File: config.mk
export PLATFORM = asap7
export DESIGN_NAME = pll_acq_ctrl
export DESIGN_NICKNAME = d
export VERILOG_FILES = /design/src/rtl/pll_pkg.sv /design/src/rtl/pll_acq_ctrl_edge_meter.sv /design/src/rtl/pll_acq_ctrl.sv
export SDC_FILE = /design/constraint.sdc
export NUM_CORES = 1
export LEC_CHECK = 0
export BUFFER_PORTS_ARGS = -buffer_cell BUFx2_ASAP7_75t_R
export CAP_MARGIN = 20
export CORE_MARGIN = 0.5
export CORE_UTILIZATION = 55
export CORNER = BC
export DETAILED_ROUTE_END_ITERATION = 10
export PLACE_DENSITY = 0.8
export SYNTH_ARGS = -nofsm -noshare
export SYNTH_HDL_FRONTEND = slang
export SYNTH_SLANG_ARGS = --single-unit
export TNS_END_PERCENT = 10
File: constraint.sdc
# times in ps, capacitances in fF
create_clock -name clk_50 -period 285 [get_ports clk_50]
set_clock_uncertainty 5 [all_clocks]
set_input_delay 28.5 -clock clk_50 [delete_from_list [all_inputs] [get_ports clk_50]]
set_output_delay 28.5 -clock clk_50 [all_outputs]
set_load 3 [all_outputs]
File: src/rtl/pll_pkg.sv
`default_nettype none
// ============================================================================
//  Module      : pll_pkg
//  Description : Shared types and constants for the software PLL acquisition
//                sequencer: state encoding, VCO word width, default timing
//                constants and the seed clamp helper.
//  Revision    : 1.0  initial release
// ============================================================================
package pll_pkg;

   // VCO frequency word width and raw edge-count width (one extra bit so an
   // out-of-range measurement is visible to the clamp before truncation).
   localparam int VCO_W = 10;
   localparam int CNT_W = 11;

   // Defaults shared with the PLL top level.
   localparam int DEF_GATE_LOG2    = 16;
   localparam int DEF_NOSIG_CYCLES = 2000;
   localparam int DEF_WIN_LOG2     = 16;
   localparam int DEF_LOCK_ERR_MAX = 1024;
   localparam int DEF_LOCK_WINS    = 4;

   // Encoding is visible on the LED port, so the values are fixed.
   typedef enum logic [2:0] {
      ST_NOSIG   = 3'd0,
      ST_MEASURE = 3'd1,
      ST_SEED    = 3'd2,
      ST_SETTLE  = 3'd3,
      ST_TRACK   = 3'd4,
      ST_LOCKED  = 3'd5
   } pll_state_e;

   // Clamp a raw edge count into [lo, hi]. An inverted range (lo > hi) is
   // not meaningful; it resolves to hi so the result is always deterministic.
   function automatic logic [VCO_W-1:0] clamp_seed(
      input logic [CNT_W-1:0] cnt,
      input logic [VCO_W-1:0] lo,
      input logic [VCO_W-1:0] hi
   );
      logic [VCO_W-1:0] res;
      if (lo > hi)
         res = hi;
      else if (cnt > {1'b0, hi})
         res = hi;
      else if (cnt < {1'b0, lo})
         res = lo;
      else
         res = cnt[VCO_W-1:0];
      return res;
   endfunction

endpackage : pll_pkg
`default_nettype wire

File: src/rtl/pll_acq_ctrl_edge_meter.sv
`default_nettype none
// ============================================================================
//  Module      : pll_edge_meter
//  Description : Frequency gate. Counts feedback rising edges over exactly
//                2^GATE_LOG2 cycles following a clear, with a saturating
//                11-bit edge counter.
//  Ports       : clk_50   - clock
//                rst      - synchronous active-high reset
//                clear_i  - holds both counters at zero (gate restarts the
//                           cycle after clear drops)
//                rise_i   - rising edge seen this cycle
//                count_o  - edge count including this cycle's edge
//                done_o   - this cycle is the last gate cycle
//  Revision    : 1.0  initial release
// ============================================================================
module pll_edge_meter
   import pll_pkg::*;
#(
   parameter int GATE_LOG2 = DEF_GATE_LOG2
) (
   input  logic             clk_50,
   input  logic             rst,
   input  logic             clear_i,
   input  logic             rise_i,
   output logic [CNT_W-1:0] count_o,
   output logic             done_o
);

   logic [GATE_LOG2-1:0] gate_q, gate_d;
   logic [CNT_W-1:0]     edges_q, edges_d;

   always_comb begin
      gate_d  = gate_q + 1'b1;
      edges_d = edges_q;
      if (rise_i && (edges_q != '1))
         edges_d = edges_q + 1'b1;
   end

   always_ff @(posedge clk_50) begin
      if (rst || clear_i) begin
         gate_q  <= '0;
         edges_q <= '0;
      end else begin
         gate_q  <= gate_d;
         edges_q <= edges_d;
      end
   end

   // The count is taken from the next-state value so that an edge landing on
   // the final gate cycle is part of the result.
   assign count_o = edges_d;
   assign done_o  = (gate_q == '1) && !clear_i;

endmodule : pll_edge_meter
`default_nettype wire

File: src/rtl/pll_acq_ctrl.sv
`default_nettype none
// ============================================================================
//  Module      : pll_acq_ctrl
//  Description : PLL acquisition sequencer. Detects feedback activity,
//                measures the feedback frequency in VCO-word units, seeds the
//                VCO frequency register, enables the loop filter and declares
//                lock from phase-comparator slew activity.
//  Ports       : clk_50    - sole clock
//                rst       - synchronous active-high reset
//                fb        - synchronized feedback input
//                slew_fast - comparator speed-up request
//                slew_slow - comparator slow-down request
//                start     - reacquire request (level or pulse)
//                freq_min  - lower seed bound
//                freq_max  - upper seed bound
//                freq_seed - measured, clamped VCO word
//                freq_load - one-cycle VCO register load strobe
//                loop_en   - loop-filter update enable
//                locked    - lock indicator
//                state     - current state (LEDs)
//  Revision    : 1.0  initial release
// ============================================================================
module pll_acq_ctrl
   import pll_pkg::*;
#(
   parameter int GATE_LOG2    = DEF_GATE_LOG2,
   parameter int NOSIG_CYCLES = DEF_NOSIG_CYCLES,
   parameter int WIN_LOG2     = DEF_WIN_LOG2,
   parameter int LOCK_ERR_MAX = DEF_LOCK_ERR_MAX,
   parameter int LOCK_WINS    = DEF_LOCK_WINS
) (
   input  logic             clk_50,
   input  logic             rst,
   input  logic             fb,
   input  logic             slew_fast,
   input  logic             slew_slow,
   input  logic             start,
   input  logic [VCO_W-1:0] freq_min,
   input  logic [VCO_W-1:0] freq_max,
   output logic [VCO_W-1:0] freq_seed,
   output logic             freq_load,
   output logic             loop_en,
   output logic             locked,
   output logic [2:0]       state
);

   localparam int IDLE_W = $clog2(NOSIG_CYCLES + 1);
   localparam int GW_W   = $clog2(LOCK_WINS + 1);

   // ------------------------------------------------------------------------
   // Registers
   // ------------------------------------------------------------------------
   pll_state_e           state_q;
   logic [VCO_W-1:0]     seed_q;
   logic [GW_W-1:0]      good_q;
   logic                 fb_d_q;
   logic [IDLE_W-1:0]    idle_q, idle_d;
   logic [WIN_LOG2-1:0]  win_q, win_d;
   logic [WIN_LOG2-1:0]  err_q, err_d;

   // ------------------------------------------------------------------------
   // Combinational helpers
   // ------------------------------------------------------------------------
   logic                 fb_toggle;
   logic                 fb_rise;
   logic                 nosig;
   logic                 loop_active;
   logic                 tracking;
   logic                 win_end;
   logic [WIN_LOG2-1:0]  err_total;
   logic                 win_good;
   logic [GW_W-1:0]      good_d;
   logic                 meas_clear;
   logic [CNT_W-1:0]     meas_count;
   logic                 meas_done;

   assign fb_toggle   = fb ^ fb_d_q;
   assign fb_rise     = fb & ~fb_d_q;
   assign nosig       = (idle_q == IDLE_W'(NOSIG_CYCLES));
   assign loop_active = (state_q == ST_SETTLE) || (state_q == ST_TRACK) ||
                        (state_q == ST_LOCKED);
   assign tracking    = (state_q == ST_TRACK) || (state_q == ST_LOCKED);
   assign win_end     = (win_q == '1);

   // A start request always restarts the gate: either we are about to enter
   // MEASURE from another state, or MEASURE is being restarted in place.
   assign meas_clear  = (state_q != ST_MEASURE) || start;

   always_comb begin
      // Idle counter: cleared by any fb transition, saturates at the limit.
      idle_d = idle_q;
      if (fb_toggle)
         idle_d = '0;
      else if (!nosig)
         idle_d = idle_q + 1'b1;

      // Window counter only runs while the loop is enabled; it is zero on
      // SETTLE entry because SEED always precedes SETTLE.
      win_d = loop_active ? win_q + 1'b1 : '0;

      // Slew-activity total for the current window, including this cycle.
      err_total = err_q;
      if ((slew_fast || slew_slow) && (err_q != '1))
         err_total = err_q + 1'b1;

      err_d = (tracking && !win_end) ? err_total : '0;
   end

   assign win_good = (int'(err_total) <= LOCK_ERR_MAX);

   // Good-window run length; held at LOCK_WINS once reached so a long lock
   // cannot wrap the counter.
   always_comb begin
      good_d = '0;
      if (win_good)
         good_d = (good_q == GW_W'(LOCK_WINS)) ? good_q : good_q + 1'b1;
   end

   // ------------------------------------------------------------------------
   // Frequency gate
   // ------------------------------------------------------------------------
   pll_edge_meter #(
      .GATE_LOG2 (GATE_LOG2)
   ) u_meter (
      .clk_50  (clk_50),
      .rst     (rst),
      .clear_i (meas_clear),
      .rise_i  (fb_rise),
      .count_o (meas_count),
      .done_o  (meas_done)
   );

   // ------------------------------------------------------------------------
   // Activity detector and window counters
   // ------------------------------------------------------------------------
   always_ff @(posedge clk_50) begin
      if (rst) begin
         fb_d_q <= 1'b0;
         idle_q <= '0;
         win_q  <= '0;
         err_q  <= '0;
      end else begin
         fb_d_q <= fb;
         idle_q <= idle_d;
         win_q  <= win_d;
         err_q  <= err_d;
      end
   end

   // ------------------------------------------------------------------------
   // Sequencer
   // ------------------------------------------------------------------------
   // In NOSIG the idle counter is still saturated on the cycle the first
   // transition arrives, so the NOSIG exit is checked ahead of the nosig
   // override; otherwise MEASURE would start one cycle late.
   always_ff @(posedge clk_50) begin
      if (rst) begin
         state_q <= ST_NOSIG;
         seed_q  <= '0;
         good_q  <= '0;
      end else if (state_q == ST_NOSIG) begin
         if (fb_toggle)
            state_q <= ST_MEASURE;
      end else if (nosig) begin
         state_q <= ST_NOSIG;
      end else if (start) begin
         state_q <= ST_MEASURE;
      end else begin
         case (state_q)
            ST_MEASURE: begin
               if (meas_done) begin
                  seed_q  <= clamp_seed(meas_count, freq_min, freq_max);
                  state_q <= ST_SEED;
               end
            end
            ST_SEED: begin
               state_q <= ST_SETTLE;
            end
            ST_SETTLE: begin
               if (win_end) begin
                  good_q  <= '0;
                  state_q <= ST_TRACK;
               end
            end
            ST_TRACK: begin
               if (win_end) begin
                  good_q <= good_d;
                  if (good_d == GW_W'(LOCK_WINS))
                     state_q <= ST_LOCKED;
               end
            end
            ST_LOCKED: begin
               if (win_end) begin
                  good_q <= good_d;
                  if (!win_good)
                     state_q <= ST_TRACK;
               end
            end
            default: begin
               state_q <= ST_NOSIG;
            end
         endcase
      end
   end

   // ------------------------------------------------------------------------
   // Outputs, decoded from registered state
   // ------------------------------------------------------------------------
   assign freq_seed = seed_q;
   assign freq_load = (state_q == ST_SEED);
   assign loop_en   = loop_active;
   assign locked    = (state_q == ST_LOCKED);
   assign state     = state_q;

endmodule : pll_acq_ctrl
`default_nettype wire

==> impl_metrics.xml, run 1 <==
<?xml version="1.0" encoding="UTF-8"?>
<metrics>
  <group name="synthesis">
    <metric name="synth_top_flop_cell" unit="">DFFHQNx1_ASAP7_75t_R</metric>
    <metric name="yosysUniqueCellTypes" unit="">36</metric>
    <metric name="postSynth.asyncResetShare" unit="%">0</metric>
    <metric name="yosysSeqAreaShare" unit="%">30.4</metric>
    <metric name="synthesis.area_per_instance" unit="um^2">0.124</metric>
    <metric name="synth_area" unit="um^2">83.3</metric>
    <metric name="post-synth-top-area-cell" unit="">DFFHQNx1_ASAP7_75t_R</metric>
    <metric name="synth-warning-count" unit="">1</metric>
    <metric name="netlist.area_leader.share" unit="%">30.4</metric>
    <metric name="ys_ff_latch" unit="">87</metric>
    <metric name="syn-instance-count" unit="">670</metric>
    <metric name="post_synth_main_area_contributors" unit="">DFFHQNx1_ASAP7_75t_R 30%, AND3x1_ASAP7_75t_R 7.1%, NAND2x1_ASAP7_75t_R 4.9%, AND2x2_ASAP7_75t_R 4.6%, XNOR2x2_ASAP7_75t_R 4.6%</metric>
    <metric name="syn_nets" unit="">696</metric>
  </group>
  <group name="final_layout">
    <metric name="final_core_util" unit="%">65.9</metric>
    <metric name="multi_input_area" unit="um^2">54.0</metric>
    <metric name="sequential_cell_area" unit="um^2">25.4</metric>
    <metric name="drive_gt1_share" unit="%">39.7</metric>
    <metric name="n_antenna_cell" unit="">0</metric>
    <metric name="postLayoutCellArea" unit="um^2">98.1</metric>
    <metric name="area_growth_syn_to_layout" unit="%">17.7</metric>
    <metric name="finish.net_count" unit="">811</metric>
    <metric name="n_fill_cell" unit="">757</metric>
  </group>
  <group name="floorplanning">
    <metric name="fp.dieW" unit="um">13.3</metric>
    <metric name="io_pins" unit="">42</metric>
    <metric name="die_height" unit="um">13.3</metric>
    <metric name="placement_rows" unit="">45</metric>
    <metric name="floorplan.core_area" unit="um^2">149</metric>
    <metric name="floorplan.die_area" unit="um^2">177</metric>
    <metric name="floorplan.initialDensity" unit="%">56.0</metric>
  </group>
  <group name="placement">
    <metric name="postPlaceCellArea" unit="um^2">94.1</metric>
    <metric name="global_placer_s_final_weighted_congestion" unit="">0.595</metric>
    <metric name="port_buf_inserts" unit="">41</metric>
    <metric name="detailed_place_hpwl" unit="um">1320</metric>
  </group>
  <group name="power">
    <metric name="internal_power" unit="W">0.000629</metric>
    <metric name="p_leak" unit="nW">70.2</metric>
    <metric name="power_frac_seq" unit="%">53.0</metric>
    <metric name="pwr-share-comb" unit="%">15.7</metric>
    <metric name="power.density" unit="mW/mm^2">9030</metric>
    <metric name="net-switching-power" unit="W">0.000257</metric>
    <metric name="power.clock.fraction" unit="%">31.3</metric>
    <metric name="vdd_drop_max" unit="V">0.00300</metric>
    <metric name="power_switching_share" unit="%">29.0</metric>
  </group>
  <group name="sta">
    <metric name="finalWorstSetupSlack" unit="ps">-23.8</metric>
    <metric name="worst-slew-pin-transition" unit="ps">113</metric>
    <metric name="period_share" unit="%">108</metric>
    <metric name="rsz0062_at_grt" unit="">yes</metric>
    <metric name="setup_viol_count_final" unit="">11</metric>
    <metric name="final_hold_viol_count" unit="">0</metric>
    <metric name="slew_violations" unit="">0</metric>
    <metric name="finalWorstPathRequiredPeriod" unit="ps">309</metric>
    <metric name="slew_headroom" unit="%">64.7</metric>
    <metric name="max_clock_freq" unit="GHz">3.24</metric>
  </group>
  <group name="worst_setup_path">
    <metric name="cp-end-kind" unit="">flip-flop</metric>
    <metric name="crit_path_cell_trace" unit="">BUFx6f &gt; OR5x1 &gt; OA31x2 &gt; AO21x2 &gt; NAND2x1 &gt; AND5x2 &gt; AND5x2 &gt; AOI211x1 &gt; BUFx3 &gt; OR4x1 &gt; AO32x1</metric>
    <metric name="path_common_cell" unit="">AND5x2_ASAP7_75t_R</metric>
    <metric name="timing.critical_path.buf_inv" unit="">2</metric>
    <metric name="cp_class" unit="">reg -&gt; reg</metric>
    <metric name="critPathRequiredTime" unit="ps">328</metric>
    <metric name="cp.arrival" unit="ps">352</metric>
    <metric name="type_of_origin_of_the_critical_path" unit="">flip-flop</metric>
    <metric name="critical_path.slowest_cell" unit="">DFFHQNx1_ASAP7_75t_R</metric>
    <metric name="crit_path_max_fanout" unit="">14</metric>
    <metric name="worst_path_largest_cell_delay" unit="ps">43</metric>
    <metric name="timing.critical_path.max_delay_family" unit="">simple AND/OR/NAND/NOR gates</metric>
  </group>
  <group name="drt">
    <metric name="num_vias" unit="">6513</metric>
    <metric name="viasPerCell" unit="">7.40</metric>
    <metric name="drt_drc_violations_left" unit="">0</metric>
    <metric name="drt_wl_total" unit="um">1700</metric>
    <metric name="route.antenna.remaining_nets" unit="">0</metric>
    <metric name="initialDrtViolationCount" unit="">153</metric>
    <metric name="avgRoutedWirePerCell" unit="um">1.93</metric>
    <metric name="detailedRoute.firstPassIterationCount" unit="">4</metric>
  </group>
  <group name="grt">
    <metric name="grt_remaining_overflow" unit="">0</metric>
    <metric name="gr-usage-all-layers" unit="%">12.2</metric>
    <metric name="grt_pass1_vias" unit="">6361</metric>
    <metric name="grt_pass1_wl" unit="um">2860</metric>
    <metric name="pin_count_of_the_biggest_net_entering_global_routing" unit="">23</metric>
  </group>
  <group name="clock_network">
    <metric name="cts.clk_slew.worst_paths" unit="ps">22</metric>
    <metric name="clock_tree.htree_level_count" unit="">3</metric>
    <metric name="clkLatencyLatePin" unit="ps">50</metric>
    <metric name="cts_made_buffers" unit="">9</metric>
    <metric name="cts.sinks" unit="">87</metric>
    <metric name="max_root_sink_buffers" unit="">2</metric>
    <metric name="cts_tree" unit="">done</metric>
    <metric name="root_buffer_cell" unit="">BUFx4_ASAP7_75t_R</metric>
  </group>
  <group name="status">
    <metric name="violations" unit="">setup timing</metric>
    <metric name="run_status" unit="">finished with violations</metric>
  </group>
  <group name="flow_run">
    <metric name="max_cap_violations" unit="">0</metric>
  </group>
  <group name="worst_hold_path">
    <metric name="worstHoldPathType" unit="">in -&gt; reg</metric>
  </group>
</metrics>
-- layer usage --
layer  vias up  track usage (%)  wire length [um]
M4          35             2.31               124
M5           0             2.74                37
M7           -                0                 0
M3         356             27.7               934
M2        3497             25.8               602
M1        2625                -                 -
M6           0                0                 0
-- power groups by stage --
stage	Combinational, W	Clock [W]	Sequential, W
3_3_place_gp	0.000134	0	0.000488
4_1_cts	0.000138	0.000280	0.000469
3_5_place_dp	0.000136	0	0.000488
2_1_floorplan	0.000107	0	0.000487
5_1_grt	0.000145	0.000293	0.000470
6_report	0.000139	0.000278	0.000469
-- cell usage in the layout (no fill, tap or decap), types with 20 or more instances in the layout --
cell type             count
DFFHQNx1_ASAP7_75t_R     87
OR2x2_ASAP7_75t_R        21
AND2x2_ASAP7_75t_R       42
BUFx3_ASAP7_75t_R        78
NOR2x1_ASAP7_75t_R       26
BUFx2_ASAP7_75t_R        43
OR3x1_ASAP7_75t_R        33
NAND2x1_ASAP7_75t_R      45
AO21x1_ASAP7_75t_R       37
OA21x2_ASAP7_75t_R       24
AND3x1_ASAP7_75t_R       68
INVx1_ASAP7_75t_R        57
AOI21x1_ASAP7_75t_R      20
OR4x1_ASAP7_75t_R        21
XNOR2x2_ASAP7_75t_R      24
-- cells in the mapped netlist (3+ instances only) --
cell type and instances:
XOR2x2_ASAP7_75t_R 13, INVx1_ASAP7_75t_R 57, NOR3x1_ASAP7_75t_R 12, AND2x2_ASAP7_75t_R 44, AOI22x1_ASAP7_75t_R 3, AO22x1_ASAP7_75t_R 6, OR4x1_ASAP7_75t_R 24, OR2x2_ASAP7_75t_R 21
AND4x1_ASAP7_75t_R 8, AOI21x1_ASAP7_75t_R 20, OR5x1_ASAP7_75t_R 10, OA211x2_ASAP7_75t_R 16, OR3x1_ASAP7_75t_R 34, AND5x1_ASAP7_75t_R 5, DFFHQNx1_ASAP7_75t_R 87, NAND2x1_ASAP7_75t_R 47
AO32x1_ASAP7_75t_R 12, XNOR2x2_ASAP7_75t_R 24, AO21x1_ASAP7_75t_R 38, MAJx2_ASAP7_75t_R 6, NOR2x1_ASAP7_75t_R 27, OAI22x1_ASAP7_75t_R 3, AND3x1_ASAP7_75t_R 68, OAI21x1_ASAP7_75t_R 15
BUFx2_ASAP7_75t_R 25, OA31x2_ASAP7_75t_R 3, OA21x2_ASAP7_75t_R 24
-- kinds of logic (layout without fill, tap and decap cells) --
logic type	after synthesis	count (layout)	synth area share, %
adders and majority gates	6	6	0.945
DFF	87	87	30.4
buffers and inverters	84	203	5.53
xor gates and xnor gates	37	37	7.12
and+or+nand+nor	304	304	34.7
AOI/OAI and AO/OA	152	153	21.3
-- final timing paths --
check	start	to	slack [ps]	cells past startpoint
worst max-delay path	u_meter.edges_q[6]$_SDFF_PP0_	freq_seed[3]$_SDFFE_PP0P_	-24	11
worst min-delay path	fb	fb_d_q$_SDFF_PP0_	2	3
worst max register to register	u_meter.edges_q[6]$_SDFF_PP0_	freq_seed[3]$_SDFFE_PP0P_	-24	11
worst min register to register	freq_seed[5]$_SDFFE_PP0P_	freq_seed[5]$_SDFFE_PP0P_	38	2
-- metrics by stage --
stage,worst slack [ps],TNS (ps),hold slack [ps],total power [W],instances
global route,-27.4,-300,0.866,0.000908,880
detailed placement,-38.9,-422,38.4,0.000624,855
finish,-23.8,-224,2.45,0.000886,880
global placement,-30.8,-341,38.2,0.000622,855
floorplan,-32.0,-401,26.5,0.000594,670
CTS,-19.6,-181,1.46,0.000888,880
-- sequential cells by signal, indices dropped and copies added, names as in the netlist --
register and cells:
err_q 16, u_meter.gate_q 16, win_q 16, idle_q 11, u_meter.edges_q 11, freq_seed 10, good_q 3, state 3
fb_d_q 1
-- area by class of cell --
type,count,area share [%]
Sequential cell,87,25.9
Tap cell,90,2.68
Clock inverter,6,1.26
Timing Repair Buffer,130,11.6
Clock buffer,10,1.01
Multi-Input combinational cell,500,55.1
Inverter,57,2.54
-- worst min-delay path: stages --
cell and delay (ps):
BUFx2_ASAP7_75t_R 14, BUFx3_ASAP7_75t_R 14, AND2x2_ASAP7_75t_R 14
-- what timing repair did --
action | 4_1_cts | 5_1_grt
gates resized for setup | 13 | 2
setup buffers | 6 | 0
endpoints found under the setup margin | 16 | 16
pin swaps | 19 | 4
cloned | 2 | 0
hold buffers | 1 | 0
endpoints found under the hold margin | 1 | 0
Note: power is estimated with default switching activity, not from simulation.
==> run 2: changes to the inputs <==
CAP_MARGIN = unset   (was 20)
CORE_ASPECT_RATIO = 0.7   (was unset)
==> impl_metrics.xml, run 2 (same netlist as run 1, synthesis figures left out) <==
<?xml version="1.0" encoding="UTF-8"?>
<metrics>
  <group name="worst_setup_path">
    <metric name="slack_of_the_worst_reg_to_reg_path" unit="ps">-15</metric>
    <metric name="crit_path_max_fanout" unit="">7</metric>
    <metric name="crit_path_cell_trace" unit="">OR4x2 &gt; BUFx6f &gt; OR5x1 &gt; OA21x2 &gt; XNOR2x2 &gt; AND5x2 &gt; OAI21x1 &gt; BUFx3 &gt; AND3x1 &gt; OR4x1 &gt; AO32x1</metric>
    <metric name="cp-end-kind" unit="">flip-flop</metric>
    <metric name="critPathRequiredTime" unit="ps">326</metric>
    <metric name="worst_path_largest_cell_delay" unit="ps">42</metric>
    <metric name="cp.arrival" unit="ps">341</metric>
    <metric name="cp_class" unit="">reg -&gt; reg</metric>
    <metric name="critical_path.slowest_cell" unit="">OR4x2_ASAP7_75t_R</metric>
    <metric name="type_of_origin_of_the_critical_path" unit="">flip-flop</metric>
  </group>
  <group name="flow_run">
    <metric name="max_cap_violations" unit="">0</metric>
  </group>
  <group name="sta">
    <metric name="rsz0062_at_grt" unit="">yes</metric>
    <metric name="slew_headroom" unit="%">63.6</metric>
    <metric name="finalWorstSetupSlack" unit="ps">-15.0</metric>
    <metric name="setup_viol_count_final" unit="">13</metric>
    <metric name="final_hold_viol_count" unit="">0</metric>
    <metric name="max_clock_freq" unit="GHz">3.33</metric>
    <metric name="finalWorstPathRequiredPeriod" unit="ps">300</metric>
    <metric name="worst-slew-pin-transition" unit="ps">117</metric>
    <metric name="period_share" unit="%">105</metric>
    <metric name="slew_violations" unit="">0</metric>
  </group>
  <group name="final_layout">
    <metric name="leading_cell_type_in_the_layout_fill_and_taps_excluded" unit="">BUFx3_ASAP7_75t_R</metric>
    <metric name="biggestRegsByFlops" unit="">err_q: 16 flops, u_meter.gate_q: 16 flops, win_q: 16 flops</metric>
    <metric name="drive_gt1_share" unit="%">40.8</metric>
    <metric name="area_growth_syn_to_layout" unit="%">17.9</metric>
    <metric name="final_core_util" unit="%">67.2</metric>
    <metric name="n_antenna_cell" unit="">0</metric>
    <metric name="most-common-layout-cells" unit="">90 x BUFx3_ASAP7_75t_R, 87 x DFFHQNx1_ASAP7_75t_R, 68 x AND3x1_ASAP7_75t_R</metric>
    <metric name="postLayoutCellArea" unit="um^2">98.2</metric>
    <metric name="finish.net_count" unit="">824</metric>
  </group>
  <group name="status">
    <metric name="violations" unit="">setup timing</metric>
    <metric name="run_status" unit="">finished with violations</metric>
  </group>
  <group name="floorplanning">
    <metric name="floorplan.die_area" unit="um^2">178</metric>
    <metric name="placement_rows" unit="">37</metric>
    <metric name="floorplan.initialDensity" unit="%">57.0</metric>
    <metric name="die_height" unit="um">11.3</metric>
    <metric name="io_pins" unit="">42</metric>
    <metric name="floorplan.core_area" unit="um^2">146</metric>
    <metric name="fp.dieW" unit="um">15.7</metric>
  </group>
  <group name="placement">
    <metric name="port_buf_inserts" unit="">41</metric>
    <metric name="global_placer_s_final_weighted_congestion" unit="">0.618</metric>
    <metric name="detailed_place_hpwl" unit="um">1320</metric>
    <metric name="postPlaceCellArea" unit="um^2">94.5</metric>
  </group>
  <group name="grt">
    <metric name="grt_pass1_vias" unit="">6191</metric>
    <metric name="grt_remaining_overflow" unit="">0</metric>
    <metric name="pin_count_of_the_biggest_net_entering_global_routing" unit="">23</metric>
    <metric name="grt_pass1_wl" unit="um">2820</metric>
    <metric name="gr-usage-all-layers" unit="%">12.2</metric>
  </group>
  <group name="drt">
    <metric name="drt_wl_total" unit="um">1750</metric>
    <metric name="num_vias" unit="">6858</metric>
    <metric name="drt_drc_violations_left" unit="">0</metric>
    <metric name="route.antenna.remaining_nets" unit="">0</metric>
    <metric name="avgRoutedWirePerCell" unit="um">2.00</metric>
    <metric name="initialDrtViolationCount" unit="">82</metric>
    <metric name="detailedRoute.firstPassIterationCount" unit="">4</metric>
    <metric name="viasPerCell" unit="">7.83</metric>
  </group>
  <group name="clock_network">
    <metric name="clkLatencyLatePin" unit="ps">49</metric>
    <metric name="cts.sinks" unit="">87</metric>
    <metric name="cts.clk_slew.worst_paths" unit="ps">20</metric>
    <metric name="cts_made_buffers" unit="">9</metric>
    <metric name="cts_tree" unit="">done</metric>
    <metric name="max_root_sink_buffers" unit="">2</metric>
    <metric name="clock_tree.htree_level_count" unit="">3</metric>
    <metric name="root_buffer_cell" unit="">BUFx4_ASAP7_75t_R</metric>
  </group>
  <group name="power">
    <metric name="power.density" unit="mW/mm^2">8920</metric>
    <metric name="p_leak" unit="nW">72.0</metric>
    <metric name="vdd_drop_max" unit="V">0.00353</metric>
  </group>
  <group name="worst_hold_path">
    <metric name="worstHoldPathType" unit="">in -&gt; reg</metric>
  </group>
</metrics>
## run 2: cell count changes in the layout (fill, tap and decap cells not counted), sizes merged
cell | before | now
AO211 | 2 | 3
BUF | 140 | 153
AOI211 | 2 | 3
INV | 60 | 61
OAI21 | 16 | 15
CKINVDC | 3 | 0
## run 2: final cells by class
cell class              instances  area, um^2
clock buffers                  11        1.15
clock inverters                 4       0.365
repair buffers                142        12.4
inverters                      57        2.49
multi-input cells             501        54.3
well taps                      74        2.16
fillers                       709        48.0
flip-flops and latches         87        25.4
## run 2: path summary, 6_finish.rpt
check	startpoint	to	cells after the start
setup / recovery	u_meter.edges_q[3]$_SDFF_PP0_	freq_seed[0]$_SDFFE_PP0P_	11
hold / removal	fb	fb_d_q$_SDFF_PP0_	3
setup reg to reg	u_meter.edges_q[3]$_SDFF_PP0_	freq_seed[0]$_SDFFE_PP0P_	11
hold reg to reg	freq_seed[3]$_SDFFE_PP0P_	freq_seed[3]$_SDFFE_PP0P_	2
## run 2: timing repair
item / 4_1_cts / 5_1_grt
pin swaps: 31 / 19
setup buffers: 8 / 4
cloned: 3 / 0
resized for setup: 10 / 2
endpoints found under the hold margin: 1 / 0
endpoints found under the setup margin: 16 / 24
hold buffers: 1 / 0
## run 2: stage by stage
step                      total power (W)  cells  setup TNS [ps]  setup slack (ps)  hold WS, ps
final                            0.000876    876            -129             -15.0        0.977
after floorplan                  0.000594    670            -401             -32.0         26.5
after global placement           0.000622    845            -304             -26.6         38.2
after CTS                        0.000879    872           -97.9             -11.7        0.225
after detailed placement         0.000625    845            -385             -31.8         38.5
after global routing             0.000897    876            -209             -17.9        0.291
## run 2: routing by layer
layer	GRT usage (%)	routed length [um]
M4	3.69	235
M7	0	0
M6	0	0
M5	1.59	28
M3	23.6	810
M2	30.5	677
## run 2: report_power, final
| group | internal (W) | total, W | switching (W) |
|---|---|---|---|
| logic | 0.0000677 | 0.000141 | 0.0000728 |
| registers | 0.000463 | 0.000469 | 0.00000660 |
| clock network | 0.000102 | 0.000266 | 0.000164 |
| total | 0.000633 | 0.000876 | 0.000243 |
## run 2: worst max-delay path, delay by kind of cell, from the launching register on
family                 cells  cell delay (ps)
buffers and inverters      2               38
XOR/XNOR                   1               23
AO/OA/AOI/OAI              3               54
flip-flops                 1               40
AND/OR/NAND/NOR            5              134
==> run 3: changes to the inputs <==
BUFFER_PORTS_ARGS = -buffer_cell BUFx3_ASAP7_75t_R   (was -buffer_cell BUFx2_ASAP7_75t_R)
SETUP_SLACK_MARGIN = 10.0   (was unset)
==> impl_metrics.xml, run 3 (same netlist as run 1, synthesis figures left out) <==
<?xml version="1.0" encoding="UTF-8"?>
<metrics>
  <group name="status">
    <metric name="run_status" unit="">finished with violations</metric>
    <metric name="violations" unit="">setup timing</metric>
  </group>
  <group name="worst_setup_path">
    <metric name="regToRegStartpoint" unit="">u_meter.edges_q[3]$_SDFF_PP0_</metric>
    <metric name="reg2reg_depth" unit="">10</metric>
    <metric name="critPathRequiredTime" unit="ps">327</metric>
    <metric name="cp_class" unit="">reg -&gt; reg</metric>
    <metric name="crit_path_cell_trace" unit="">OR4x2 &gt; BUFx6f &gt; OA31x2 &gt; AO21x2 &gt; NAND2x2 &gt; AND5x2 &gt; AND5x2 &gt; AOI211x1 &gt; OR4x1 &gt; AO32x1</metric>
    <metric name="path_common_cell" unit="">AND5x2_ASAP7_75t_R</metric>
    <metric name="timing.critical_path.max_delay_family" unit="">simple AND/OR/NAND/NOR gates</metric>
    <metric name="cp.arrival" unit="ps">342</metric>
    <metric name="crit_path_max_fanout" unit="">7</metric>
    <metric name="worst_path_largest_cell_delay" unit="ps">43</metric>
    <metric name="worstReg2RegEnd" unit="">freq_seed[0]$_SDFFE_PP0P_</metric>
    <metric name="timing.critical_path.buf_inv" unit="">1</metric>
    <metric name="cp-end-kind" unit="">flip-flop</metric>
    <metric name="slack_of_the_worst_reg_to_reg_path" unit="ps">-16</metric>
    <metric name="type_of_origin_of_the_critical_path" unit="">flip-flop</metric>
    <metric name="critical_path.slowest_cell" unit="">OR4x2_ASAP7_75t_R</metric>
  </group>
  <group name="sta">
    <metric name="worst-slew-pin-transition" unit="ps">114</metric>
    <metric name="finalWorstPathRequiredPeriod" unit="ps">301</metric>
    <metric name="max_clock_freq" unit="GHz">3.32</metric>
    <metric name="slew_headroom" unit="%">64.3</metric>
    <metric name="finalSetupTns" unit="ps">-117</metric>
    <metric name="period_share" unit="%">106</metric>
    <metric name="final_hold_viol_count" unit="">0</metric>
    <metric name="slew_violations" unit="">0</metric>
    <metric name="rsz0062_at_grt" unit="">yes</metric>
    <metric name="setup_viol_count_final" unit="">10</metric>
    <metric name="finalWorstSetupSlack" unit="ps">-15.8</metric>
  </group>
  <group name="clock_network">
    <metric name="root_buffer_cell" unit="">BUFx4_ASAP7_75t_R</metric>
    <metric name="clock_tree.htree_level_count" unit="">3</metric>
    <metric name="cts_made_buffers" unit="">9</metric>
    <metric name="cts.sinks" unit="">87</metric>
    <metric name="clkLatencyLatePin" unit="ps">49</metric>
    <metric name="cts_tree" unit="">done</metric>
    <metric name="cts.clk_slew.worst_paths" unit="ps">22</metric>
    <metric name="max_root_sink_buffers" unit="">2</metric>
  </group>
  <group name="drt">
    <metric name="drt_drc_violations_left" unit="">0</metric>
    <metric name="drt_wl_total" unit="um">1750</metric>
    <metric name="avgRoutedWirePerCell" unit="um">2.00</metric>
    <metric name="detailedRoute.firstPassIterationCount" unit="">6</metric>
    <metric name="num_vias" unit="">6834</metric>
    <metric name="initialDrtViolationCount" unit="">116</metric>
    <metric name="route.antenna.remaining_nets" unit="">0</metric>
    <metric name="viasPerCell" unit="">7.82</metric>
  </group>
  <group name="final_layout">
    <metric name="biggestRegsByFlops" unit="">err_q: 16 flops, u_meter.gate_q: 16 flops, win_q: 16 flops</metric>
    <metric name="leading_cell_type_in_the_layout_fill_and_taps_excluded" unit="">BUFx3_ASAP7_75t_R</metric>
    <metric name="n_antenna_cell" unit="">0</metric>
    <metric name="drive_gt1_share" unit="%">41.1</metric>
    <metric name="most-common-layout-cells" unit="">128 x BUFx3_ASAP7_75t_R, 86 x DFFHQNx1_ASAP7_75t_R, 68 x AND3x1_ASAP7_75t_R</metric>
    <metric name="finish.net_count" unit="">821</metric>
    <metric name="area_growth_syn_to_layout" unit="%">20.4</metric>
  </group>
  <group name="power">
    <metric name="p_leak" unit="nW">73.6</metric>
    <metric name="power.density" unit="mW/mm^2">10100</metric>
    <metric name="vdd_drop_max" unit="V">0.00384</metric>
    <metric name="total_power" unit="W">0.00101</metric>
  </group>
  <group name="floorplanning">
    <metric name="placement_rows" unit="">37</metric>
    <metric name="die_height" unit="um">11.3</metric>
    <metric name="fp.dieW" unit="um">15.7</metric>
    <metric name="floorplan.die_area" unit="um^2">178</metric>
    <metric name="floorplan.core_area" unit="um^2">146</metric>
    <metric name="io_pins" unit="">42</metric>
    <metric name="floorplan.initialDensity" unit="%">57.0</metric>
  </group>
  <group name="placement">
    <metric name="port_buf_inserts" unit="">41</metric>
    <metric name="detailed_place_hpwl" unit="um">1330</metric>
    <metric name="global_placer_s_final_weighted_congestion" unit="">0.617</metric>
  </group>
  <group name="grt">
    <metric name="grt_pass1_wl" unit="um">2810</metric>
    <metric name="grt_remaining_overflow" unit="">0</metric>
    <metric name="gr-usage-all-layers" unit="%">12.1</metric>
    <metric name="pin_count_of_the_biggest_net_entering_global_routing" unit="">23</metric>
    <metric name="grt_pass1_vias" unit="">6084</metric>
  </group>
  <group name="worst_hold_path">
    <metric name="hold_path.startpoint" unit="">freq_max[7]</metric>
    <metric name="min_delay_path_depth" unit="">3</metric>
    <metric name="holdPathEnd" unit="">freq_seed[7]$_SDFFE_PP0P_</metric>
    <metric name="worstHoldPathType" unit="">in -&gt; reg</metric>
  </group>
  <group name="flow_run">
    <metric name="max_cap_violations" unit="">0</metric>
  </group>
</metrics>
-- run 3: power breakdown --
part,leakage (nW),internal (W),switching [W]
Combinational,57.0,0.0000716,0.0000730
Sequential,14.4,0.000463,0.00000655
Clock,2.29,0.000227,0.000170
-- run 3: worst reg2reg max path, delay by kind of cell, from the launching register on --
kind / cells / stage delay (ps)
simple gates: 5 / 148
compound gates: 4 / 86
buf+inv: 1 / 20
flops: 1 / 41
-- run 3: worst max path at each step --
stage,startpoint,to,slack [ps],cells after the start
3_5_place_dp,u_meter.edges_q[3]$_SDFF_PP0_,freq_seed[7]$_SDFFE_PP0P_,-33,10
2_1_floorplan,u_meter.edges_q[1]$_SDFF_PP0_,freq_seed[8]$_SDFFE_PP0P_,-32,11
5_1_grt,u_meter.edges_q[3]$_SDFF_PP0_,freq_seed[0]$_SDFFE_PP0P_,-19,9
4_1_cts,u_meter.edges_q[1]$_SDFF_PP0_,freq_seed[0]$_SDFFE_PP0P_,-13,10
6_report,u_meter.edges_q[3]$_SDFF_PP0_,freq_seed[0]$_SDFFE_PP0P_,-16,10
3_3_place_gp,u_meter.edges_q[3]$_SDFF_PP0_,freq_seed[2]$_SDFFE_PP0P_,-27,10
-- run 3: repair_timing --
item                                   in CTS  in global routing
setup buffers                               6                  0
pin swaps                                  46                  9
endpoints found under the hold margin       2                  0
cloned                                      3                  0
hold buffers                                2                  0
setup endpoints to repair                  25                 16
gates resized for setup                    12                  6
-- run 3: layer usage --
| metal | up-vias | wire length (um) | global-route usage [%] | share of wire, % |
|---|---|---|---|---|
| M7 | - | 0 | 0 | 0 |
| M4 | 49 | 218 | 3.80 | 12 |
| M3 | 461 | 823 | 23.8 | 47 |
| M5 | 0 | 19 | 1.30 | 1.1 |
| M6 | 0 | 0 | 0 | 0 |
| M2 | 3677 | 690 | 30.0 | 39 |
| M1 | 2647 | - | - | - |
-- run 3: area by class of cell --
| cell class | instances | area (um^2) |
|---|---|---|
| timing repair buffer | 139 | 12.6 |
| inverter | 57 | 2.49 |
| clock inverter | 2 | 0.642 |
| fill | 716 | 45.9 |
| sequential | 87 | 25.4 |
| clock buffer | 14 | 2.33 |
| multi-input combinational | 501 | 54.7 |
| tap | 74 | 2.16 |
-- run 3: stage by stage --
stage	hold slack, ps	area (um^2)	worst slack, ps	util [%]	instances
after detailed placement	38.9	95.1	-33.0	65.1	847
after global routing	2.46	100	-18.9	68.6	874
after floorplan	26.5	83.5	-32.0	-	670
after global placement	38.6	95.1	-26.9	65.1	847
after CTS	2.70	100	-12.8	68.4	874
final	3.18	100	-15.8	68.6	874
